This run uses the ASAP7 PDK with modified .lib files. The gates' delay, capacitance and power values were changed, so the results differ from those of the original ASAP7. The other PDK files (.lef, .gds, wire RC) are unchanged.

==> src/rtl/multi_dir_ctrl.sv <==
// multi_dir_ctrl
// Per-player direction controller for the snake game. Each player's four
// direction buttons are edge-detected, a single candidate is picked
// (priority up > left > down > right), no-op and reversal turns are
// rejected, and legal turns are queued in a small FIFO. On every tick each
// player with a non-empty queue commits the queue head to its direction.
//
// Ports:
//   clk       system clock
//   rst       asynchronous reset, active-high
//   tick      game-step strobe, one clk wide, shared by all players
//   btn       per player p, [4p+3:4p] = {right, down, left, up}, debounced levels
//   dir       committed direction of player p at [2p+1:2p] (0=UP 1=LEFT 2=DOWN 3=RIGHT)
//   turned    one-cycle pulse when player p's dir was loaded on a tick
//   q_count   queued-turn count of player p at [3p+2:3p]
//   overflow  sticky: a legal turn of player p was dropped on a full queue
//
// Build option:
//   DIR_REVERSE_EN  when defined, reversals are legal; only no-op turns are
//                   rejected.
module multi_dir_ctrl #(
  parameter int         NUM_PLAYERS = 2,
  parameter int         QUEUE_DEPTH = 2,
  parameter logic [1:0] RESET_DIR   = 2'd3
) (
  input  logic                     clk,
  input  logic                     rst,
  input  logic                     tick,
  input  logic [4*NUM_PLAYERS-1:0] btn,
  output logic [2*NUM_PLAYERS-1:0] dir,
  output logic [NUM_PLAYERS-1:0]   turned,
  output logic [3*NUM_PLAYERS-1:0] q_count,
  output logic [NUM_PLAYERS-1:0]   overflow
);

  localparam int            PW   = (QUEUE_DEPTH > 1) ? $clog2(QUEUE_DEPTH) : 1;
  localparam logic [PW-1:0] LAST = PW'(QUEUE_DEPTH - 1);
  localparam logic [2:0]    FULL = 3'(QUEUE_DEPTH);

  for (genvar p = 0; p < NUM_PLAYERS; p++) begin : g_player
    logic [3:0]    btn_prev;
    logic [3:0]    press;
    logic [1:0]    cand;
    logic          cand_vld;
    logic [1:0]    ref_dir;
    logic          legal;
    logic          pop;
    logic          push;
    logic          drop;
    logic [1:0]    dir_r;
    logic          turned_r;
    logic          ovf_r;
    logic [2:0]    count;
    logic [PW-1:0] head;
    logic [PW-1:0] tail;
    logic [PW-1:0] newest;
    logic [1:0]    mem [QUEUE_DEPTH];

    assign press    = btn[4*p +: 4] & ~btn_prev;
    assign cand_vld = |press;

    // Button bit index equals the direction code, so the lowest set bit wins.
    always_comb begin
      cand = 2'd3;
      if (press[2]) cand = 2'd2;
      if (press[1]) cand = 2'd1;
      if (press[0]) cand = 2'd0;
    end

    // Legality is judged against the last turn already queued, so a burst of
    // presses between ticks is checked as a chain of turns.
    assign newest  = (tail == '0) ? LAST : tail - 1'b1;
    assign ref_dir = (count != 3'd0) ? mem[newest] : dir_r;

`ifdef DIR_REVERSE_EN
    assign legal = cand_vld && (cand != ref_dir);
`else
    assign legal = cand_vld && (cand != ref_dir) && (cand != (ref_dir ^ 2'b10));
`endif

    assign pop  = tick && (count != 3'd0);
    assign push = legal && ((count != FULL) || pop);
    assign drop = legal && (count == FULL) && !pop;

    always_ff @(posedge clk or posedge rst) begin
      if (rst) begin
        btn_prev <= 4'b0000;
        dir_r    <= RESET_DIR;
        turned_r <= 1'b0;
        ovf_r    <= 1'b0;
        count    <= 3'd0;
        head     <= '0;
        tail     <= '0;
      end else begin
        btn_prev <= btn[4*p +: 4];
        turned_r <= pop;
        if (pop) begin
          dir_r <= mem[head];
          head  <= (head == LAST) ? '0 : head + 1'b1;
        end
        if (push) begin
          tail <= (tail == LAST) ? '0 : tail + 1'b1;
        end
        if (drop) begin
          ovf_r <= 1'b1;
        end
        count <= count + 3'(push) - 3'(pop);
      end
    end

    // Entries are only read while counted as valid, so storage needs no reset.
    always_ff @(posedge clk) begin
      if (push) begin
        mem[tail] <= cand;
      end
    end

    assign dir[2*p +: 2]     = dir_r;
    assign turned[p]         = turned_r;
    assign q_count[3*p +: 3] = count;
    assign overflow[p]       = ovf_r;
  end

endmodule

==> config.mk <==
export PLATFORM = asap7
export DESIGN_NAME = multi_dir_ctrl
export DESIGN_NICKNAME = d
export VERILOG_FILES = /design/src/rtl/multi_dir_ctrl.sv
export SDC_FILE = /design/constraint.sdc
export NUM_CORES = 1
export LEC_CHECK = 0
export BC_NLDM_LIB_FILES = /design/modified/asap7sc7p5t_AO_RVT_FF_nldm_211120.lib /design/modified/asap7sc7p5t_INVBUF_RVT_FF_nldm_220122.lib /design/modified/asap7sc7p5t_OA_RVT_FF_nldm_211120.lib /design/modified/asap7sc7p5t_SIMPLE_RVT_FF_nldm_211120.lib /design/modified/asap7sc7p5t_SEQ_RVT_FF_nldm_220123.lib
export BUFFER_PORTS_ARGS = -buffer_cell BUFx4_ASAP7_75t_R
export CAP_MARGIN = 25
export CORE_ASPECT_RATIO = 0.7
export CORE_MARGIN = 1
export CORE_UTILIZATION = 45
export CORNER = BC
export CTS_CLUSTER_SIZE = 25
export DETAILED_ROUTE_END_ITERATION = 8
export PLACE_DENSITY = 0.66
export SYNTH_ARGS = -nofsm -noshare
export SYNTH_HDL_FRONTEND = slang
export SYNTH_SLANG_ARGS = --single-unit
==> constraint.sdc <==
# times in ps, capacitances in fF
create_clock -name clk -period 410 [get_ports clk]
set_input_delay 61.5 -clock clk [delete_from_list [all_inputs] [get_ports clk]]
set_output_delay 61.5 -clock clk [all_outputs]
set_load 0.5 [all_outputs]
==> asap7_excerpts/config.mk <==
# Some lines of asap7/config.mk
# A value set with ?= is a default, which the design's own settings replace.
export DONT_USE_CELLS          = *x1p*_ASAP7* *xp*_ASAP7*
export DONT_USE_CELLS          += SDF* ICG*
export PLACE_DENSITY ?= 0.60
export MIN_ROUTING_LAYER       ?= M2
export MIN_CLK_ROUTING_LAYER   ?= M4
export MAX_ROUTING_LAYER       ?= M7
==> asap7_excerpts/tech.lef <==
# Some lines of asap7/lef/asap7_tech_1x_201209.lef
LAYER M2
  TYPE ROUTING ;
  DIRECTION HORIZONTAL ;
  WIDTH 0.018 ;
  PITCH 0.045 0.036 ;
END M2
LAYER M3
  TYPE ROUTING ;
  DIRECTION VERTICAL ;
  PITCH 0.036 ;
  WIDTH 0.018 ;
END M3
LAYER M4
  TYPE ROUTING ;
  DIRECTION HORIZONTAL ;
  PITCH 0.048 ;
  WIDTH 0.024 ;
END M4
LAYER M5
  TYPE ROUTING ;
  DIRECTION VERTICAL ;
  PITCH 0.048 ;
  WIDTH 0.024 ;
END M5
LAYER M6
  TYPE ROUTING ;
  DIRECTION HORIZONTAL ;
  PITCH 0.064 ;
  WIDTH 0.032 ;
END M6
LAYER M7
  TYPE ROUTING ;
  DIRECTION VERTICAL ;
  PITCH 0.064 ;
  WIDTH 0.032 ;
  TYPE ROUTING ;
  DIRECTION VERTICAL ;
END M7
# Some lines of asap7/lef/asap7sc7p5t_28_R_1x_220121a.lef
SITE asap7sc7p5t
  CLASS CORE ;
  SIZE 0.054 BY 0.270 ;
END asap7sc7p5t
==> asap7_excerpts/setRC.tcl <==
# Some lines of asap7/setRC.tcl
# kohm/um and fF/um, for estimates until the routed wires are extracted.
set_layer_rc -layer M2 -resistance 4.62311E-02 -capacitance 1.84542E-01
set_layer_rc -layer M3 -resistance 3.63251E-02 -capacitance 1.53955E-01
set_layer_rc -layer M4 -resistance 2.03083E-02 -capacitance 1.89434E-01
set_layer_rc -layer M5 -resistance 1.93005E-02 -capacitance 1.71593E-01
set_layer_rc -layer M6 -resistance 1.18619E-02 -capacitance 1.76146E-01
set_layer_rc -layer M7 -resistance 1.25311E-02 -capacitance 1.47030E-01
set_wire_rc -signal -resistance 3.23151E-02 -capacitance 1.73323E-01
set_wire_rc -clock -resistance 5.13971E-02 -capacitance 1.44549E-01
==> asap7_excerpts/modified/cells.lib <==
/* modified .lib: these are not the original PDK's values */
/* Excerpt of the modified library that the flow read. Cells: for some kinds of gate, the type with
   the most total area after synthesis (run 1). Some cells of the worst setup path after layout (run
   1) are included. Delay tables are given for some arcs of that path, cut to the rows and columns
   near its slews and loads. Where several tables fit an arc's edges, the slowest sets its delay;
   tables that set no delay on this path are left out. Further tables are examples, with their first
   few index points only. All files have the units and conditions of the first. Everything else is
   left out. */
/* /design/modified/asap7sc7p5t_AO_RVT_FF_nldm_211120.lib (modified) */
library (asap7sc7p5t_AO_RVT_FF_nldm_211120) {
  delay_model : table_lookup;
  capacitive_load_unit (1,ff);
  leakage_power_unit : "1pW";
  time_unit : "1ps";
  voltage_unit : "1V";
  nom_voltage : 0.77;
  lu_table_template (delay_template_7x7_x1) {
    variable_1 : input_net_transition;
    variable_2 : total_output_net_capacitance;
  }
  power_lut_template (power_template_7x7_x1) {
    variable_1 : input_transition_time;
    variable_2 : total_output_net_capacitance;
  }
  cell (AO21x1_ASAP7_75t_R) {
    area : 0.08748;
    leakage_power () {
      value : 182.074;
    }
    pin (Y) {
      direction : output;
      function : "(A1 * A2) + (B)";
      timing () {
        related_pin : "A1";
        timing_sense : positive_unate;
        timing_type : combinational;
        cell_rise (delay_template_7x7_x1) {
          index_1 ("5, 10");
          index_2 ("0.72, 1.44, 2.88");
          values ( \
            "10.8288, 12.8265, 16.4047", \
            "11.5999, 13.6008, 17.1743" \
          );
        }
      }
      internal_power () {
        related_pin : "B";
        when : "(!A1 * !A2)";
        rise_power (power_template_7x7_x1) {
          index_1 ("5, 10, 20");
          index_2 ("0.72, 1.44, 2.88");
          values ( \
            "0.134528, 0.140857, 0.146345", \
            "0.128069, 0.133276, 0.138957", \
            "0.124286, 0.129007, 0.135006" \
          );
        }
      }
    }
    pin (A1) {
      direction : input;
      capacitance : 0.682009;
      rise_capacitance : 0.682009;
      fall_capacitance : 0.672757;
    }
    pin (A2) {
      direction : input;
      capacitance : 0.69759;
      rise_capacitance : 0.69759;
      fall_capacitance : 0.697401;
    }
    pin (B) {
      direction : input;
      capacitance : 0.697909;
      rise_capacitance : 0.6895;
      fall_capacitance : 0.697909;
    }
  }
}
/* /design/modified/asap7sc7p5t_INVBUF_RVT_FF_nldm_220122.lib (modified) */
library (asap7sc7p5t_INVBUF_RVT_FF_nldm_211120) {
  lu_table_template (delay_template_7x7_x1) {
    variable_1 : input_net_transition;
    variable_2 : total_output_net_capacitance;
  }
  cell (BUFx2_ASAP7_75t_R) {
    area : 0.0729;
    leakage_power () {
      value : 200.921;
    }
    pin (Y) {
      direction : output;
      function : "A";
      timing () {
        related_pin : "A";
        timing_sense : positive_unate;
        timing_type : combinational;
        cell_rise (delay_template_7x7_x1) {
          index_1 ("5, 10");
          index_2 ("1.44, 2.88");
          values ( \
            "8.9831, 10.6021", \
            "10.0625, 11.6773" \
          );
        }
      }
    }
    pin (A) {
      direction : input;
      capacitance : 0.703991;
      rise_capacitance : 0.703991;
      fall_capacitance : 0.703581;
    }
  }
  cell (INVx1_ASAP7_75t_R) {
    area : 0.04374;
    leakage_power () {
      value : 69.7987;
    }
    pin (Y) {
      direction : output;
      function : "!A";
      timing () {
        related_pin : "A";
        timing_sense : negative_unate;
        timing_type : combinational;
        cell_rise (delay_template_7x7_x1) {
          index_1 ("5, 10, 20");
          index_2 ("0.72, 1.44");
          values ( \
            "4.42733, 6.11076", \
            "5.68724, 7.54427", \
            "7.47025, 9.93696" \
          );
        }
      }
    }
    pin (A) {
      direction : input;
      capacitance : 0.676879;
      rise_capacitance : 0.676841;
      fall_capacitance : 0.676879;
    }
  }
}
/* /design/modified/asap7sc7p5t_OA_RVT_FF_nldm_211120.lib (modified) */
library (asap7sc7p5t_OA_RVT_FF_nldm_211120) {
  lu_table_template (delay_template_7x7_x1) {
    variable_1 : input_net_transition;
    variable_2 : total_output_net_capacitance;
  }
  cell (OA211x2_ASAP7_75t_R) {
    area : 0.11664;
    leakage_power () {
      value : 130.745;
    }
    pin (Y) {
      direction : output;
      function : "(A1 * B * C) + (A2 * B * C)";
      timing () {
        related_pin : "B";
        timing_sense : positive_unate;
        timing_type : combinational;
        when : "(A1 * A2 * C)";
        cell_fall (delay_template_7x7_x1) {
          index_1 ("20, 40, 80");
          index_2 ("1.44, 2.88");
          values ( \
            "35.1274, 38.4678", \
            "43.2011, 46.5041", \
            "56.4724, 60.0303" \
          );
        }
      }
    }
    pin (A1) {
      direction : input;
      capacitance : 0.551989;
      rise_capacitance : 0.547372;
      fall_capacitance : 0.551989;
    }
    pin (A2) {
      direction : input;
      capacitance : 0.581827;
      rise_capacitance : 0.581468;
      fall_capacitance : 0.581827;
    }
    pin (B) {
      direction : input;
      capacitance : 0.445757;
      rise_capacitance : 0.445757;
      fall_capacitance : 0.438897;
    }
    pin (C) {
      direction : input;
      capacitance : 0.456206;
      rise_capacitance : 0.456206;
      fall_capacitance : 0.447925;
    }
  }
}
/* /design/modified/asap7sc7p5t_SIMPLE_RVT_FF_nldm_211120.lib (modified) */
library (asap7sc7p5t_SIMPLE_RVT_FF_nldm_250407) {
  lu_table_template (delay_template_7x7) {
    variable_1 : input_net_transition;
    variable_2 : total_output_net_capacitance;
  }
  power_lut_template (power_template_7x7) {
    variable_1 : input_transition_time;
    variable_2 : total_output_net_capacitance;
  }
  cell (AND2x2_ASAP7_75t_R) {
    area : 0.08748;
    cell_leakage_power : 222.99;
    leakage_power () {
      value : 222.99;
    }
    pin (Y) {
      direction : output;
      function : "(A * B)";
      timing () {
        related_pin : "A";
        timing_sense : positive_unate;
        timing_type : combinational;
        cell_rise (delay_template_7x7) {
          index_1 ("20, 40, 80");
          index_2 ("1.44, 2.88");
          values ( \
            "13.2123, 15.1283", \
            "15.1211, 17.075", \
            "17.6965, 19.7136" \
          );
        }
      }
    }
    pin (A) {
      direction : input;
      capacitance : 0.520285;
      rise_capacitance : 0.520285;
      fall_capacitance : 0.509897;
    }
    pin (B) {
      direction : input;
      capacitance : 0.53085;
      rise_capacitance : 0.530048;
      fall_capacitance : 0.53085;
    }
  }
  cell (FAx1_ASAP7_75t_R) {
    area : 0.20412;
    cell_leakage_power : 277.771;
    leakage_power () {
      value : 277.771;
    }
    pin (CON) {
      direction : output;
      function : "(!A * !B) + (!A * !CI) + (!B * !CI)";
      timing () {
        related_pin : "CI";
        timing_sense : negative_unate;
        timing_type : combinational;
        when : "(A * !B)";
        cell_fall (delay_template_7x7) {
          index_1 ("5, 10");
          index_2 ("0.72, 1.44, 2.88");
          values ( \
            "10.22, 13.0473, 18.5803", \
            "11.5679, 14.4173, 19.9764" \
          );
        }
      }
    }
    pin (SN) {
      direction : output;
      function : "(A * B * !CI) + (A * !B * CI) + (!A * B * CI) + (!A * !B * !CI)";
    }
    pin (A) {
      direction : input;
      capacitance : 1.90025;
      rise_capacitance : 1.90025;
      fall_capacitance : 1.8985;
    }
    pin (B) {
      direction : input;
      capacitance : 2.08504;
      rise_capacitance : 2.082;
      fall_capacitance : 2.08504;
    }
    pin (CI) {
      direction : input;
      capacitance : 1.5357;
      rise_capacitance : 1.53361;
      fall_capacitance : 1.5357;
    }
  }
  cell (NAND2x1_ASAP7_75t_R) {
    area : 0.08748;
    cell_leakage_power : 101.502;
    leakage_power () {
      value : 101.502;
    }
    pin (Y) {
      direction : output;
      function : "(!A) + (!B)";
      timing () {
        related_pin : "B";
        timing_sense : negative_unate;
        timing_type : combinational;
        cell_rise (delay_template_7x7) {
          index_1 ("40, 80");
          index_2 ("0.72, 1.44, 2.88");
          values ( \
            "13.5963, 17.3298, 23.2549", \
            "18.6146, 23.5306, 31.2979" \
          );
        }
      }
      internal_power () {
        related_pin : "B";
        rise_power (power_template_7x7) {
          index_1 ("5, 10");
          index_2 ("0.72, 1.44, 2.88");
          values ( \
            "0.227913, 0.249183, 0.268644", \
            "0.20787, 0.226324, 0.247788" \
          );
        }
      }
    }
    pin (A) {
      direction : input;
      capacitance : 0.981872;
      rise_capacitance : 0.981872;
      fall_capacitance : 0.951232;
    }
    pin (B) {
      direction : input;
      capacitance : 0.9833;
      rise_capacitance : 0.981835;
      fall_capacitance : 0.9833;
    }
  }
  cell (NOR2x1_ASAP7_75t_R) {
    area : 0.08748;
    cell_leakage_power : 61.9284;
    leakage_power () {
      value : 61.9284;
    }
    pin (Y) {
      direction : output;
      function : "(!A * !B)";
      timing () {
        related_pin : "A";
        timing_sense : negative_unate;
        timing_type : combinational;
        cell_rise (delay_template_7x7) {
          index_1 ("5, 10");
          index_2 ("0.72, 1.44, 2.88");
          values ( \
            "7.82545, 10.0042, 14.2655", \
            "9.23107, 11.4793, 15.762" \
          );
        }
      }
    }
    pin (A) {
      direction : input;
      capacitance : 1.38359;
      rise_capacitance : 1.33699;
      fall_capacitance : 1.38359;
    }
    pin (B) {
      direction : input;
      capacitance : 1.40232;
      rise_capacitance : 1.40232;
      fall_capacitance : 1.39983;
    }
  }
  cell (OR4x1_ASAP7_75t_R) {
    area : 0.10206;
    cell_leakage_power : 92.8745;
    leakage_power () {
      value : 92.8745;
    }
    pin (Y) {
      direction : output;
      function : "(A) + (B) + (C) + (D)";
      timing () {
        related_pin : "D";
        timing_sense : positive_unate;
        timing_type : combinational;
        cell_fall (delay_template_7x7) {
          index_1 ("10, 20");
          index_2 ("2.88, 5.76, 11.52");
          values ( \
            "33.173, 40.9374, 54.7724", \
            "34.6566, 42.407, 56.2574" \
          );
        }
      }
    }
    pin (A) {
      direction : input;
      capacitance : 0.591237;
      rise_capacitance : 0.591237;
      fall_capacitance : 0.589842;
    }
    pin (B) {
      direction : input;
      capacitance : 0.552281;
      rise_capacitance : 0.54193;
      fall_capacitance : 0.552281;
    }
    pin (C) {
      direction : input;
      capacitance : 0.551101;
      rise_capacitance : 0.539699;
      fall_capacitance : 0.551101;
    }
    pin (D) {
      direction : input;
      capacitance : 0.567399;
      rise_capacitance : 0.555003;
      fall_capacitance : 0.567399;
    }
  }
  cell (TIEHIx1_ASAP7_75t_R) {
    area : 0.04374;
    cell_leakage_power : 1.91131;
    leakage_power () {
      value : 1.91131;
    }
    pin (H) {
      direction : output;
      function : "1";
    }
  }
  cell (XNOR2x2_ASAP7_75t_R) {
    area : 0.16038;
    cell_leakage_power : 245.44;
    leakage_power () {
      value : 245.44;
    }
    pin (Y) {
      direction : output;
      function : "(A * B) + (!A * !B)";
      timing () {
        related_pin : "B";
        timing_sense : non_unate;
        timing_type : combinational;
        cell_rise (delay_template_7x7) {
          index_1 ("5, 10, 20, 40, 80");
          index_2 ("1.44, 2.88");
          values ( \
            "14.3991, 16.013", \
            "15.4411, 17.05", \
            "17.3114, 18.9194", \
            "19.8686, 21.4782", \
            "23.5615, 25.1794" \
          );
        }
      }
    }
    pin (A) {
      direction : input;
      capacitance : 1.23375;
      rise_capacitance : 1.22645;
      fall_capacitance : 1.23375;
    }
    pin (B) {
      direction : input;
      capacitance : 1.15635;
      rise_capacitance : 1.15635;
      fall_capacitance : 1.04677;
    }
  }
}
/* /design/modified/asap7sc7p5t_SEQ_RVT_FF_nldm_220123.lib (modified) */
library (asap7sc7p5t_SEQ_RVT_FF_nldm_220123) {
  lu_table_template (delay_template_7x7) {
    variable_1 : input_net_transition;
    variable_2 : total_output_net_capacitance;
  }
  power_lut_template (passive_power_template_7x1) {
    variable_1 : input_transition_time;
  }
  cell (DFFASRHQNx1_ASAP7_75t_R) {
    area : 0.37908;
    leakage_power () {
      value : 308.887;
    }
    pin (QN) {
      direction : output;
      function : "IQN";
      timing () {
        related_pin : "CLK";
        timing_sense : non_unate;
        timing_type : rising_edge;
        cell_rise (delay_template_7x7) {
          index_1 ("5, 10, 20");
          index_2 ("2.88, 5.76");
          values ( \
            "31.4877, 38.0687", \
            "32.5267, 39.1064", \
            "34.3679, 40.9497" \
          );
        }
      }
    }
    pin (CLK) {
      direction : input;
      capacitance : 0.603782;
      rise_capacitance : 0.603782;
      fall_capacitance : 0.60355;
      internal_power () {
        when : "(!D * !RESETN * !SETN * !QN)";
        rise_power (passive_power_template_7x1) {
          index_1 ("5, 10, 20");
          values ( \
            "0.44154, 0.435151, 0.428963" \
          );
        }
      }
    }
    pin (D) {
      direction : input;
      capacitance : 0.748115;
      rise_capacitance : 0.748115;
      fall_capacitance : 0.744613;
    }
    pin (RESETN) {
      direction : input;
      capacitance : 0.963491;
      rise_capacitance : 0.963491;
      fall_capacitance : 0.960364;
    }
    pin (SETN) {
      direction : input;
      capacitance : 1.39735;
      rise_capacitance : 1.39453;
      fall_capacitance : 1.39735;
    }
    ff (IQN,IQNN) {
      clear : "!SETN";
      clocked_on : "CLK";
      next_state : "!D";
      preset : "!RESETN";
    }
  }
}
Results with the modified .lib:
# Yosys cells after proc, flatten, opt, wreduce, memory -nomap -nowiden
# Memory sizes are Yosys's and may differ from the RTL's. A register that Yosys moved wholly into a read port is not among the register bits.
# Index checks and enable logic that the tools add are counted.
dict set report word_totals {
  register_bits 22
  mem_bits_rw 8
  output_inout_bits 14
  mem_count 2
}
# name depth word_bits rd rd_clocked_by_memory_dff write_ports line
set memory_table {}
lappend memory_table {{g_player[0].mem} 2 2 2 1 1 57} ;# logic [1:0] mem [QUEUE_DEPTH];
lappend memory_table {{g_player[1].mem} 2 2 2 1 1 57}
dict set report op_classes {
  n_addsub 10
  eq_ne 8
  muxes 18
  bitwise_logic 6
  n_reduce_logical 20
}
# op count
set op_table {}
lappend op_table {{logical AND 1 bit} 12}
lappend op_table {{2-to-1 mux 1 bit} 12}
lappend op_table {{2-to-1 mux 2 bit} 6}
lappend op_table {{bitwise AND 4 bit} 2}
lappend op_table {{inequality test 2 bit} 4}
lappend op_table {{inverter 4 bit} 2}
lappend op_table {{OR reduction 4 bit} 2}
lappend op_table {{adder 3 x 1 -> 3 bit} 2}
lappend op_table {{== test 3 x 2 -> 1 bit, second input constant} 2}
lappend op_table {{inequality test 3 x 2 -> 1 bit, second input constant} 2}
lappend op_table {{nonzero test 3 bit} 2}
lappend op_table {{subtractor 3 x 1 -> 3 bit} 2}
lappend op_table {{adder 1 bit, second input constant} 4}
lappend op_table {{logical NOT 1 bit} 2}
lappend op_table {{logical OR 1 bit} 2}
lappend op_table {{inverter 1 bit} 2}
lappend op_table {{subtractor 1 bit, second input constant} 2}

# Depth between registers and ports, before layout
# Gate-level depths: netlist (run 1).
dict set report depth {
  ltp_word 11
  mapped_depth 9
}

# Worst setup path after synthesis (run 1)
# Ideal clock, no wire load.
dict set report synth_timing {
  path_kind {input-to-reg}
  startpoint {input btn[1]}
  endpoint {register g_player[0].count[2]}
  setup_time_ps 9.9
  arrival_time_ps 200.9
  setup_slack_ps 199.2
  cell_stages 9
  path_cell_list {NAND2x1 AO32x1 OR4x1 BUFx3 NAND2x1 AND2x2 FAx1 XNOR2x2 XNOR2x2}
}
dict set report synth_between {
  elab_chain_len 9
}
# item line
set synth_lines {}
lappend synth_lines {{start, declared} 29} ;# input logic [4*NUM_PLAYERS-1:0] btn,
lappend synth_lines {{bitwise AND 4 bit *} 59} ;# assign press = btn[4*p +: 4] & ~btn_prev;
lappend synth_lines {{2-to-1 mux 2 bit} 66} ;# if (press[1]) cand = 2'd1;
lappend synth_lines {{2-to-1 mux 2 bit} 67} ;# if (press[0]) cand = 2'd0;
lappend synth_lines {{inequality test 2 bit} 78} ;# assign legal = cand_vld && (cand != ref_dir) && (cand != (ref_dir ^ 2'b10));
lappend synth_lines {{logical AND 1 bit} 78}
lappend synth_lines {{logical AND 1 bit *} 78}
lappend synth_lines {{logical AND 1 bit *} 82} ;# assign push = legal && ((count != FULL) || pop);
lappend synth_lines {{adder 3 x 1 -> 3 bit *} 107} ;# count <= count + 3'(push) - 3'(pop);
lappend synth_lines {{subtractor 3 x 1 -> 3 bit *} 107}
lappend synth_lines {{end signal, assigned} 107}
lappend synth_lines {{end, declared} 53} ;# logic [2:0] count;
# Every way passes the cells marked *; elsewhere a longest branch is shown, timed or not.
# A chain may end at the register's enable or synchronous reset.

# Worst setup path in the final report (run 1)
dict set report layout_timing {
  startpoint {register g_player[0].count[0]}
  endpoint {register g_player[0].count[2]}
}
dict set report layout_between {
  elab_chain_len 8
}
# item line
set layout_lines {}
lappend layout_lines {{nonzero test 3 bit} {73, 81}}
lappend layout_lines {{2-to-1 mux 2 bit} 73} ;# assign ref_dir = (count != 3'd0) ? mem[newest] : dir_r;
lappend layout_lines {{inequality test 2 bit or inverter 1 bit (tied branches)} n/a}
lappend layout_lines {{logical AND 1 bit or inequality test 2 bit (tied branches)} 78}
lappend layout_lines {{logical AND 1 bit} 78}
lappend layout_lines {{logical AND 1 bit} 82}
lappend layout_lines {{adder 3 x 1 -> 3 bit} 107}
lappend layout_lines {{subtractor 3 x 1 -> 3 bit *} 107}
# Marked as above.

# Use of the excerpt's cells after synthesis (run 1)
# cell_type count total_area_um2
set synth_cell_usage {}
lappend synth_cell_usage {DFFASRHQNx1 26 9.856}
lappend synth_cell_usage {AO21x1 16 1.400}
lappend synth_cell_usage {NAND2x1 12 1.050}
lappend synth_cell_usage {INVx1 23 1.006}
lappend synth_cell_usage {XNOR2x2 6 0.962}
lappend synth_cell_usage {OA211x2 7 0.816}
lappend synth_cell_usage {AND2x2 9 0.787}
lappend synth_cell_usage {OR4x1 5 0.510}
lappend synth_cell_usage {NOR2x1 5 0.437}
lappend synth_cell_usage {BUFx2 5 0.364}
lappend synth_cell_usage {FAx1 1 0.204}
lappend synth_cell_usage {TIEHIx1 1 0.044}
lappend synth_cell_usage {{other types (22)} 56 8.398}
lappend synth_cell_usage {total 172 25.836}

# Cell delays on the worst setup path of the routed design (run 1)
# Loads are pin plus wire capacitance. Wire resistance can move a delay away from a plain table lookup.
dict set report layout_launch {
  path_kind {reg-to-reg}
  launch_clk_at_ps 27.4
}
# cell_type pins edge_in_out wire_delay_in_ps in_slew_ps output_load_fF arc_delay_ps
set layout_arcs {}
lappend layout_arcs {DFFASRHQNx1 {CLK -> QN} {rise -> rise} 0.0 19.0 5.18 39.3}
lappend layout_arcs {NAND3x1 {A -> Y} {rise -> fall} 0.3 28.6 2.72 15.0}
lappend layout_arcs {OA211x2 {B -> Y} {fall -> fall} 0.2 21.6 1.83 36.7}
lappend layout_arcs {OR4x1 {D -> Y} {fall -> fall} 0.1 14.1 8.08 46.7}
lappend layout_arcs {NAND2x1 {B -> Y} {fall -> rise} 0.5 47.1 1.68 19.4}
lappend layout_arcs {AND2x2 {A -> Y} {rise -> rise} 0.3 24.7 1.72 14.0}
lappend layout_arcs {FAx1 {CI -> CON} {rise -> fall} 0.1 7.4 1.09 12.3}
lappend layout_arcs {XNOR2x2 {B -> Y} {fall -> rise} 0.1 22.7 1.22 17.4}
lappend layout_arcs {XNOR2x2 {B -> Y} {rise -> rise} 0.1 6.1 0.92 14.0}
dict set report layout_path_end {
  arrival_time_ps 243.9
  required_ps 429.8
  setup_slack_ps 185.9
}

Results with the modified .lib:
==> key figures, run 1 <==
Place
  • Post-placement worst setup slack: 166 ps
  • Post-DP HPWL: roughly 340 um
  • Routability-driven placement congestion ratio: 0.535
  • Quantity of I/O buffers inserted on ports: 24

Worst hold path
  • Hold Path Origin: g_player[1].mem[0][1]$_DFFE_PP_
  • Worst min path class: reg2reg

Global route
  • M2 usage in global routing: 15.1%
  • Wire length of the first global-routing pass: 721 um
  • M3 track demand over resource: 11.2%
  • Aggregate global-route resource usage: 6.22%
  • Vias in the first global route: 1,530
  • Largest net degree at the start of global routing: 27
  • Grt ovf: 0
  • Global route hottest layer: M2
  • M4 GRT Util: 2.48%

Critical path
  • Arrival time at the worst endpoint: 244 ps
  • Top Family by Delay on Critical Path: simple AND/OR/NAND/NOR gates
  • Most frequent CP cell: XNOR2x2
  • Crit path buf inv count: 0
  • Largest stage delay on the critical path: approximately 47 ps
  • Data required time at the worst endpoint: around 430 ps
  • Cell breakdown of the critical path: NAND3x1, OA211x2, OR4x1, NAND2x1, AND2x2, FAx1, XNOR2x2, XNOR2x2
  • Critical path fanouts, max: 8
  • Critical Path Start Type: register
  • Launch point of the worst reg-to-reg path: g_player[0].count[0]$_DFF_PP0_
  • Setup CP Type: reg2reg
  • Critical path launch point: g_player[0].count[0]$_DFF_PP0_
  • Slowest library cell on the worst path: OR4x1
  • Nature of the critical path endpoint: register

Synthesis
  • Area share of the leading cell type in the synthesized netlist: 38.1%
  • Post-synthesis instance area: 25.8 sq um
  • Synthesized netlist cell count: 172
  • Number of distinct library cells after synthesis: 34
  • Mean Syn Cell Area: 0.150 sq um
  • Register bit total from synthesis: 34
  • Warnings, synthesis: 1
  • Main area contributors after synthesis: DFFASRHQNx1 38%, DFFHQNx1 9.0%, AO21x1 5.4%
  • Biggest area consumer among synthesized cells: DFFASRHQNx1
  • Share of the yosys chip area belonging to registers: 47.2%

Clocking
  • Hold bufs inserted after CTS: 0
  • Latest clock arrival within the worst-skew pair: 27 ps
  • Number of CTS-inserted buffers: 5
  • Root buffer cell: BUFx2
  • Number of buffers inserted to repair setup after CTS: 0
  • H-tree levels: 2
  • Cts repair resizes: 0
  • Clock Tree Buf Depth: 2
  • Number of clock sinks: 34
  • CTS tree: built
  • Clock Pin Slew Worst Setup and Hold Paths: roughly 19 ps

Timing
  • Pins over their slew limit: 0
  • Number of endpoints with negative hold slack in the final report: 0
  • Max-slew headroom: 44.9%
  • Setup violation total in the final timing report: 0
  • Setup tns final: 0 ps
  • Actual slew at the worst max-slew pin: roughly 180 ps
  • Worst hold slack: ~25 ps
  • Final worst slack: between 150 and 200 ps
  • Fmax achieved: 4.46 GHz
  • Tmin final: 224 ps
  • Setup repair after global routing missed its margin: no
  • Clock tree skew after final layout: 2.59 ps
  • Period utilization: 54.7%

Cells and area
  • Final net count: roughly 230
  • Antenna cells: 0
  • Final standard cell utilization of the core: a little over half
  • Leading cell types in the layout, fill and taps excluded: 26 x DFFASRHQNx1, 26 x TIEHIx1, 24 x INVx1, 24 x BUFx4, 16 x AO21x1
  • Share of post-route cells with drive strength above 1: 29.4%
  • Post-synthesis to final-layout area growth: 18.3%

Power
  • Sw power: 0.252 mW
  • Sequential cell fraction of total power: between 40% and 50%
  • Clock group share of total power: 9.2%
  • Leakage power figure: 27.7 nW
  • Max IR drop VDD: roughly 0.0076 V
  • Switching part of the total power: 35.3%
  • PD cells: ~23,000 nW/um^2
  • Gate power share: just under 50%
  • Pint: around 0.46 mW

Drt
  • Total number of vias: 1,697
  • DRT Pass-1 Iters: 3
  • Final routed wire length divided by cell count: 1.65 um
  • DRC viols: 0
  • Total wire length: ~440 um
  • Iteration-0 DRC count of the detailed router: 38
  • Mean number of vias per cell: ~6.4
  • Remaining antenna violation count after routing: 0

Floorplan
  • Vertical die dimension: 8.34 um
  • Width of the chip: roughly 11 um
  • Site row count: 23
  • Core region area: approximately 56 sq um
  • Initial cell density of the core: approximately 46%
  • Die Footprint: ~90 sq um
  • I/O pins: 25

Outcome
  • Result of the run: finished clean

Run
  • Max-cap check violation count: 0
[Yosys cell counts (all sizes together)]
cell and number:
DFFASRHQN 26, INV 24, AO21 17, NAND2 12, AND2 9, BUF 8, DFFHQN 8, XNOR2 8
OA211 7, AOI211 6, AND4 5, NOR2 5, OA21 5, OAI21 5, OR4 5, AOI21 4
OR2 3, AND3 2, AO22 2, AO32 2, OR3 2, AO211 1, AO221 1, AOI221 1
AOI22 1, FA 1, NAND3 1, TIEHI 1
[power by group through the flow]
| stage | Clock, mW | Combinational, mW | Sequential [mW] |
|---|---|---|---|
| after global routing | 0.0696 | 0.368 | 0.300 |
| after detailed placement | 0 | 0.352 | 0.303 |
| after floorplan | 0 | 0.308 | 0.298 |
| after CTS | 0.0661 | 0.353 | 0.298 |
| final | 0.0654 | 0.352 | 0.297 |
| after global placement | 0 | 0.348 | 0.302 |
[routing by layer]
| metal | routed length (um) | part of all wire, % |
|---|---|---|
| M2 | 193 | 44 |
| M3 | 202 | 46 |
| M4 | 32 | 7.3 |
| M5 | 13 | 2.9 |
| M6 | 0 | 0 |
| M7 | 0 | 0 |
[state kept, by name, summed over array words and instances (netlist names)]
register	flops
g_player.btn_prev	8
g_player.ovf_r	2
g_player.count	6
g_player.tail	2
g_player.mem	8
g_player.dir_r	4
g_player.turned_r	2
g_player.head	2
[layout make-up]
class	count	area, sq um
timing repair buffer	24	2.45
inverter	24	1.06
clock buffer	5	0.365
tie	26	1.14
fill	297	25.4
multi-input combinational	105	11.9
clock inverter	3	0.175
sequential	34	12.2
tap	46	1.34
[path summary, 6_finish.rpt]
path / to / slack (ps) / cells after the start
setup / recovery: g_player[0].count[2]$_DFF_PP0_ / 186 / 8
hold / removal: g_player[1].mem[0][1]$_DFFE_PP_ / 25 / 1
setup reg to reg: g_player[0].count[2]$_DFF_PP0_ / 186 / 8
hold reg to reg: g_player[1].mem[0][1]$_DFFE_PP_ / 25 / 1
max in group asynchronous: g_player[0].dir_r[1]$_DFFE_PP1P_ / 274 / 2
min in group asynchronous: g_player[1].turned_r$_DFF_PP0_ / 84 / 2
[per-stage QoR]
step	power, mW	area [sq um]	instances
final	0.714	30.6	267
after global routing	0.738	30.6	267
after CTS	0.717	30.6	267
after detailed placement	0.654	30.0	259
after global placement	0.650	30.0	259
after floorplan	0.606	26.9	197
[cell families after synthesis]
| family | count (synthesis) | share of synthesized area, % |
|---|---|---|
| XOR/XNOR | 8 | 5.08 |
| adder cells (fa/ha/maj) | 1 | 0.790 |
| AO/OA/AOI/OAI | 52 | 23.8 |
| other | 1 | 0.169 |
| flip-flops | 34 | 47.2 |
| AND/OR/NAND/NOR | 44 | 16.2 |
| buffers and inverters | 32 | 6.77 |
No activity file was read; power rests on OpenSTA's default activity.
==> inputs of run 2 (changes only) <==
==> constraint.sdc (replaced) <==
# times in ps, capacitances in fF
create_clock -name clk -period 230 [get_ports clk]
set_input_delay 34.5 -clock clk [delete_from_list [all_inputs] [get_ports clk]]
set_output_delay 34.5 -clock clk [all_outputs]
set_load 0.5 [all_outputs]
Results with the modified .lib:
==> run 2 against run 1 <==
- global-route usage rose by 0.12 points
- final cell count rose by 1.1%
- flip-flop and latch count did not move
- critical endpoint unchanged
- largest power group unchanged
- highest routed layer unchanged
==> key figures, run 2 (synthesis gave the netlist of run 1 again) <==
Drt
  • DRT Pass-1 Iters: 2 (was 3)
  • Total number of vias: 1,743 (was 1,697)
  • DRC viols: 0 (unchanged)
  • Mean number of vias per cell: 6.46 (was 6.36)
  • Final routed wire length divided by cell count: 1.69 um (was 1.65 um)
  • Iteration-0 DRC count of the detailed router: 34 (was 38)
  • Total wire length: 457 um (was 441 um)
  • Remaining antenna violation count after routing: 0 (unchanged)

Global route
  • Aggregate global-route resource usage: 6.34% (was 6.22%)
  • Largest net degree at the start of global routing: 19 (was 27)
  • Grt ovf: 0 (unchanged)
  • Vias in the first global route: 1,620 (was 1,530)
  • Wire length of the first global-routing pass: 743 um (was 721 um)

Timing
  • Setup tns final: 0 ps (unchanged)
  • Setup repair after global routing missed its margin: no (unchanged)
  • Setup violation total in the final timing report: 0 (unchanged)
  • Actual slew at the worst max-slew pin: 121 ps (was 176 ps)
  • Clock tree skew after final layout: 2.52 ps (was 2.59 ps)
  • Max-slew headroom: 62.2% (was 44.9%)
  • Tmin final: 201 ps (was 224 ps)
  • Fmax achieved: 4.96 GHz (was 4.46 GHz)
  • Number of endpoints with negative hold slack in the final report: 0 (unchanged)
  • Pins over their slew limit: 0 (unchanged)
  • Period utilization: 87.6% (was 54.7%)
  • Worst hold slack: 9.04 ps (was 25.5 ps)

Critical path
  • Setup CP Type: reg2reg (unchanged)
  • Critical Path Start Type: register (unchanged)
  • Data required time at the worst endpoint: 250 ps (was 430 ps)
  • Nature of the critical path endpoint: register (unchanged)
  • Arrival time at the worst endpoint: 221 ps (was 244 ps)
  • Critical path fanouts, max: 5 (was 8)

Clocking
  • Clock Tree Buf Depth: 2 (unchanged)
  • Number of clock sinks: 34 (unchanged)
  • Number of CTS-inserted buffers: 5 (unchanged)
  • Cts repair resizes: 0 (unchanged)
  • Root buffer cell: BUFx2 (unchanged)
  • Clock Pin Slew Worst Setup and Hold Paths: 19 ps (about the same)
  • Hold bufs inserted after CTS: 0 (unchanged)
  • CTS tree: built (unchanged)
  • Latest clock arrival within the worst-skew pair: 28 ps (was 27 ps)
  • H-tree levels: 2 (unchanged)
  • Number of buffers inserted to repair setup after CTS: 0 (unchanged)

Cells and area
  • Area used by sequential logic in the layout: 12.2 sq um (unchanged)
  • Antenna cells: 0 (unchanged)
  • Leading cell types in the layout, fill and taps excluded: 26 x DFFASRHQNx1, 26 x TIEHIx1, 24 x INVx1, 24 x BUFx4, 16 x AO21x1 (unchanged)
  • Share of post-route cells with drive strength above 1: 30.4% (was 29.4%)
  • Largest registers ranked by flip-flop count: g_player.btn_prev (8), g_player.mem (8), g_player.count (6) (unchanged)
  • Area of the multi-input gates: 11.9 sq um (unchanged)
  • Post-synthesis to final-layout area growth: 19.4% (was 18.3%)
  • Final Instance Area: 30.8 sq um (was 30.6 sq um)
  • Final net count: 235 (was 232)
  • Final standard cell utilization of the core: 55.1% (was 54.6%)
  • Layout filler cell count: 311 (was 297)

Power
  • Max IR drop VDD: 0.0131 V (was 0.00757 V)
  • Leakage power figure: 28.4 nW (was 27.7 nW)
  • PD cells: 41,600 nW/um^2 (was 23,400 nW/um^2)

Outcome
  • Result of the run: finished clean (unchanged)

Place
  • Routability-driven placement congestion ratio: 0.536 (was 0.535)
  • Placed instance area: 30.3 sq um (was 30.0 sq um)
  • Quantity of I/O buffers inserted on ports: 24 (unchanged)
  • Post-DP HPWL: 358 um (was 339 um)

Floorplan
  • Width of the chip: 11.1 um (unchanged)
  • I/O pins: 25 (unchanged)
  • Core region area: 56.0 sq um (unchanged)
  • Initial cell density of the core: 46.1% (unchanged)
  • Die Footprint: 92.2 sq um (unchanged)
  • Site row count: 23 (unchanged)
  • Vertical die dimension: 8.34 um (unchanged)

Worst hold path
  • Worst min path class: in2reg (was reg2reg)

Run
  • Max-cap check violation count: 0 (unchanged)
-- run 2: cell count changes in the layout (fill, tap and decap cells not counted), sizes merged --
| cell | change |
|---|---|
| BUF | +3 |
-- run 2: final cells by class --
cell class	instances	share of cell area, %
multi-input combinational	105	38.4
tap	46	4.35
tie	26	3.69
timing repair buffer	27	8.79
clock inverter	3	0.567
sequential	34	39.5
clock buffer	5	1.18
inverter	24	3.45
-- run 2: stage by stage --
| step | total power, mW | cells | setup slack [ps] |
|---|---|---|---|
| after floorplan | 1.08 | 197 | 29.2 |
| after global routing | 1.32 | 270 | 24.9 |
| after global placement | 1.17 | 262 | 35.0 |
| after detailed placement | 1.17 | 262 | 31.0 |
| after CTS | 1.29 | 270 | 29.5 |
| final | 1.28 | 270 | 28.5 |
-- run 2: power breakdown --
part           internal [mW]  total [mW]  leakage (nW)  switching [mW]
clock network         0.0292       0.117         0.712          0.0875
registers              0.447       0.531          6.91          0.0837
logic                  0.354       0.636          20.7           0.282
total                  0.830        1.28          28.4           0.454
-- run 2: layer usage --
metal | global-route usage [%] | routed length [um] | share of wire, % | vias to the layer above
M3 | 11.6 | 206 | 45 | 112
M2 | 15.1 | 186 | 41 | 953
M4 | 2.52 | 49 | 11 | 22
M6 | 0 | 0 | 0 | 0
M1 | - | - | - | 656
M5 | 1.98 | 16 | 3.5 | 0
M7 | 0 | 0 | 0 | -
-- run 2: final timing paths --
check / start / endpoint / slack [ps] / cells after the start
worst min-delay path: btn[5] / g_player[1].btn_prev[1]$_DFF_PP0_ / 9 / 1
max in group asynchronous: rst / g_player[1].btn_prev[3]$_DFF_PP0_ / 140 / 3
worst min register to register: g_player[1].mem[0][1]$_DFFE_PP_ / g_player[1].mem[0][1]$_DFFE_PP_ / 26 / 1
worst max-delay path: g_player[0].count[0]$_DFF_PP0_ / g_player[0].count[2]$_DFF_PP0_ / 29 / 8
worst max register to register: g_player[0].count[0]$_DFF_PP0_ / g_player[0].count[2]$_DFF_PP0_ / 29 / 8
min in group asynchronous: rst / g_player[1].turned_r$_DFF_PP0_ / 40 / 2
-- run 2: worst max-delay path, cell delays in order (launching register included) --
cell         delay [ps]
DFFASRHQNx1          39
NAND3x1              16
OA211x2              37
OR4x1                31
NAND2x1              12
AND2x2               13
FAx1                 12
XNOR2x2              18
XNOR2x2              14
==> inputs of run 3 (changes only) <==
--- a/config.mk
+++ b/config.mk
@@ -15,6 +15,7 @@
 export CTS_CLUSTER_SIZE = 25
 export DETAILED_ROUTE_END_ITERATION = 8
 export PLACE_DENSITY = 0.66
+export RECOVER_POWER = 100
 export SYNTH_ARGS = -nofsm -noshare
 export SYNTH_HDL_FRONTEND = slang
 export SYNTH_SLANG_ARGS = --single-unit
Results with the modified .lib:
==> run 3 against run 2 <==
- via count decreased by 0.63%
- design area decreased by 0.52%
- core utilization decreased by 0.29 points
- combinational power decreased by 2%
- routed wire length increased by 0.44%
- clock skew increased by 0.14 ps
- worst setup slack improved by 0.69 ps
- flip-flop and latch count unchanged
- critical path depth unchanged
- critical endpoint unchanged
==> key figures, run 3 (synthesis gave the netlist of run 1 again) <==
Floorplan
  • Width of the chip: 11.1 um (unchanged)
  • Site row count: 23 (unchanged)
  • Vertical die dimension: 8.34 um (unchanged)
  • Die Footprint: 92.2 sq um (unchanged)
  • I/O pins: 25 (unchanged)
  • Core region area: 56.0 sq um (unchanged)
  • Initial cell density of the core: 46.1% (unchanged)

Timing
  • Setup tns final: 0 ps (unchanged)
  • Setup violation total in the final timing report: 0 (unchanged)
  • Pins over their slew limit: 0 (unchanged)
  • Worst hold slack: 8.67 ps (was 9.04 ps)
  • Fmax achieved: 4.98 GHz (was 4.96 GHz)
  • Max-slew headroom: 62.4% (was 62.2%)
  • Actual slew at the worst max-slew pin: 120 ps (was 121 ps)
  • Tmin final: 201 ps (about the same)
  • Period utilization: 87.3% (was 87.6%)
  • Clock tree skew after final layout: 2.67 ps (was 2.52 ps)
  • Setup repair after global routing missed its margin: no (unchanged)
  • Final worst slack: 29.2 ps (was 28.5 ps)
  • Number of endpoints with negative hold slack in the final report: 0 (unchanged)

Place
  • Quantity of I/O buffers inserted on ports: 24 (unchanged)
  • Post-placement worst setup slack: 31.0 ps (unchanged)
  • Post-DP HPWL: 358 um (unchanged)
  • Placed instance area: 30.3 sq um (unchanged)
  • Routability-driven placement congestion ratio: 0.536 (unchanged)

Drt
  • DRT Pass-1 Iters: 2 (unchanged)
  • Final routed wire length divided by cell count: 1.70 um (was 1.69 um)
  • Mean number of vias per cell: 6.41 (was 6.46)
  • DRC viols: 0 (unchanged)
  • Iteration-0 DRC count of the detailed router: 39 (was 34)
  • Routed length on M2: 196 um (was 186 um)
  • M3 WL: 207 um (was 206 um)
  • Total wire length: 459 um (was 457 um)
  • DR WL M4: 39 um (was 49 um)
  • Remaining antenna violation count after routing: 0 (unchanged)
  • Total number of vias: 1,732 (was 1,743)

Critical path
  • Arrival time at the worst endpoint: 221 ps (about the same)
  • Launch point of the worst reg-to-reg path: g_player[0].count[0]$_DFF_PP0_ (unchanged)
  • Data required time at the worst endpoint: 250 ps (about the same)
  • Critical path launch point: g_player[0].count[0]$_DFF_PP0_ (unchanged)
  • Critical path destination: g_player[0].count[2]$_DFF_PP0_ (unchanged)
  • FF-to-FF End: g_player[0].count[2]$_DFF_PP0_ (unchanged)
  • R2R setup slack: 29 ps (about the same)
  • Setup CP Type: reg2reg (unchanged)
  • Critical Path Start Type: register (unchanged)
  • Depth of the most critical reg-to-reg path: 8 (unchanged)
  • Nature of the critical path endpoint: register (unchanged)
  • Critical path fanouts, max: 5 (unchanged)

Power
  • Max IR drop VDD: 0.0131 V (about the same)
  • PD cells: 41,500 nW/um^2 (was 41,600 nW/um^2)
  • Leakage power figure: 27.9 nW (was 28.4 nW)

Clocking
  • Number of clock sinks: 34 (unchanged)
  • Clock Pin Slew Worst Setup and Hold Paths: 20 ps (was 19 ps)
  • Cts repair resizes: 0 (unchanged)
  • Hold bufs inserted after CTS: 0 (unchanged)
  • H-tree levels: 2 (unchanged)
  • Number of buffers inserted to repair setup after CTS: 0 (unchanged)
  • Number of CTS-inserted buffers: 5 (unchanged)
  • Clock Tree Buf Depth: 2 (unchanged)
  • CTS tree: built (unchanged)
  • Latest clock arrival within the worst-skew pair: 28 ps (about the same)
  • Root buffer cell: BUFx2 (unchanged)

Global route
  • Aggregate global-route resource usage: 6.34% (unchanged)
  • Grt ovf: 0 (unchanged)
  • Largest net degree at the start of global routing: 19 (unchanged)
  • Vias in the first global route: 1,620 (unchanged)
  • Wire length of the first global-routing pass: 743 um (unchanged)

Cells and area
  • Area of the multi-input gates: 11.7 sq um (was 11.9 sq um)
  • Final Instance Area: 30.7 sq um (was 30.8 sq um)
  • Final net count: 235 (unchanged)
  • Largest registers ranked by flip-flop count: g_player.btn_prev (8), g_player.mem (8), g_player.count (6) (unchanged)
  • Share of post-route cells with drive strength above 1: 29.5% (was 30.4%)
  • Leading cell types in the layout, fill and taps excluded: 26 x DFFASRHQNx1, 26 x TIEHIx1, 24 x INVx1, 24 x BUFx4, 17 x AO21x1 (was 26 x DFFASRHQNx1, 26 x TIEHIx1, 24 x INVx1, 24 x BUFx4, 16 x AO21x1)
  • Final standard cell utilization of the core: 54.8% (was 55.1%)
  • Antenna cells: 0 (unchanged)
  • Post-synthesis to final-layout area growth: 18.7% (was 19.4%)
  • Layout filler cell count: 311 (unchanged)
  • Area used by sequential logic in the layout: 12.2 sq um (unchanged)

Run
  • Max-cap check violation count: 0 (unchanged)

Worst hold path
  • Worst min path class: in2reg (unchanged)
  • WHS Path Cells: 1 (unchanged)

Outcome
  • Result of the run: finished clean (unchanged)
-- run 3: cell count changes in the layout (fill, tap and decap cells not counted) --
cell	previous run	this run
AO21x1	16	17
AND3x1	1	2
AO21x2	1	0
BUFx2	5	7
BUFx3	3	1
AND3x4	1	0
-- run 3: layer usage --
metal / GRT usage [%] / share of wire [%]
M3: 11.6 / 45
M6: 0 / 0
M5: 1.98 / 3.5
M4: 2.52 / 8.5
M2: 15.1 / 43
M7: 0 / 0
-- run 3: area by class of cell --
class                   instances  share of cell area (%)
flip-flops and latches         34                    39.7
multi-input cells             105                    38.2
repair buffers                 27                    8.75
well taps                      46                    4.37
tie cells                      26                    3.71
inverters                      24                    3.47
clock buffers                   5                    1.19
clock inverters                 3                   0.570
-- run 3: power breakdown --
part           internal (mW)  switching, mW  total, mW
sequential             0.447         0.0829      0.530
combinational          0.344          0.282      0.625
clock                 0.0292         0.0880      0.117
-- run 3: critical path, stage by stage (launching register included) --
cell and delay [ps]:
DFFASRHQNx1 39, NAND3x1 16, OA211x2 37, OR4x1 30, NAND2x1 12, AND2x2 13, FAx1 12, XNOR2x2 18
XNOR2x2 14
-- run 3: worst min-delay path by stage --
stage,slack (ps),from,to
2_1_floorplan,25,g_player[1].mem[0][1]$_DFFE_PP_,g_player[1].mem[0][1]$_DFFE_PP_
3_3_place_gp,26,g_player[1].mem[0][1]$_DFFE_PP_,g_player[1].mem[0][1]$_DFFE_PP_
3_5_place_dp,26,g_player[1].mem[0][1]$_DFFE_PP_,g_player[1].mem[0][1]$_DFFE_PP_
4_1_cts,9,btn[5],g_player[1].btn_prev[1]$_DFF_PP0_
5_1_grt,7,btn[0],g_player[0].btn_prev[0]$_DFF_PP0_
6_report,9,btn[5],g_player[1].btn_prev[1]$_DFF_PP0_
-- run 3: stage by stage --
stage,total power [mW],cells
final,1.27,270
after global routing,1.31,270
after CTS,1.29,270
after detailed placement,1.17,262
after global placement,1.17,262
after floorplan,1.08,197
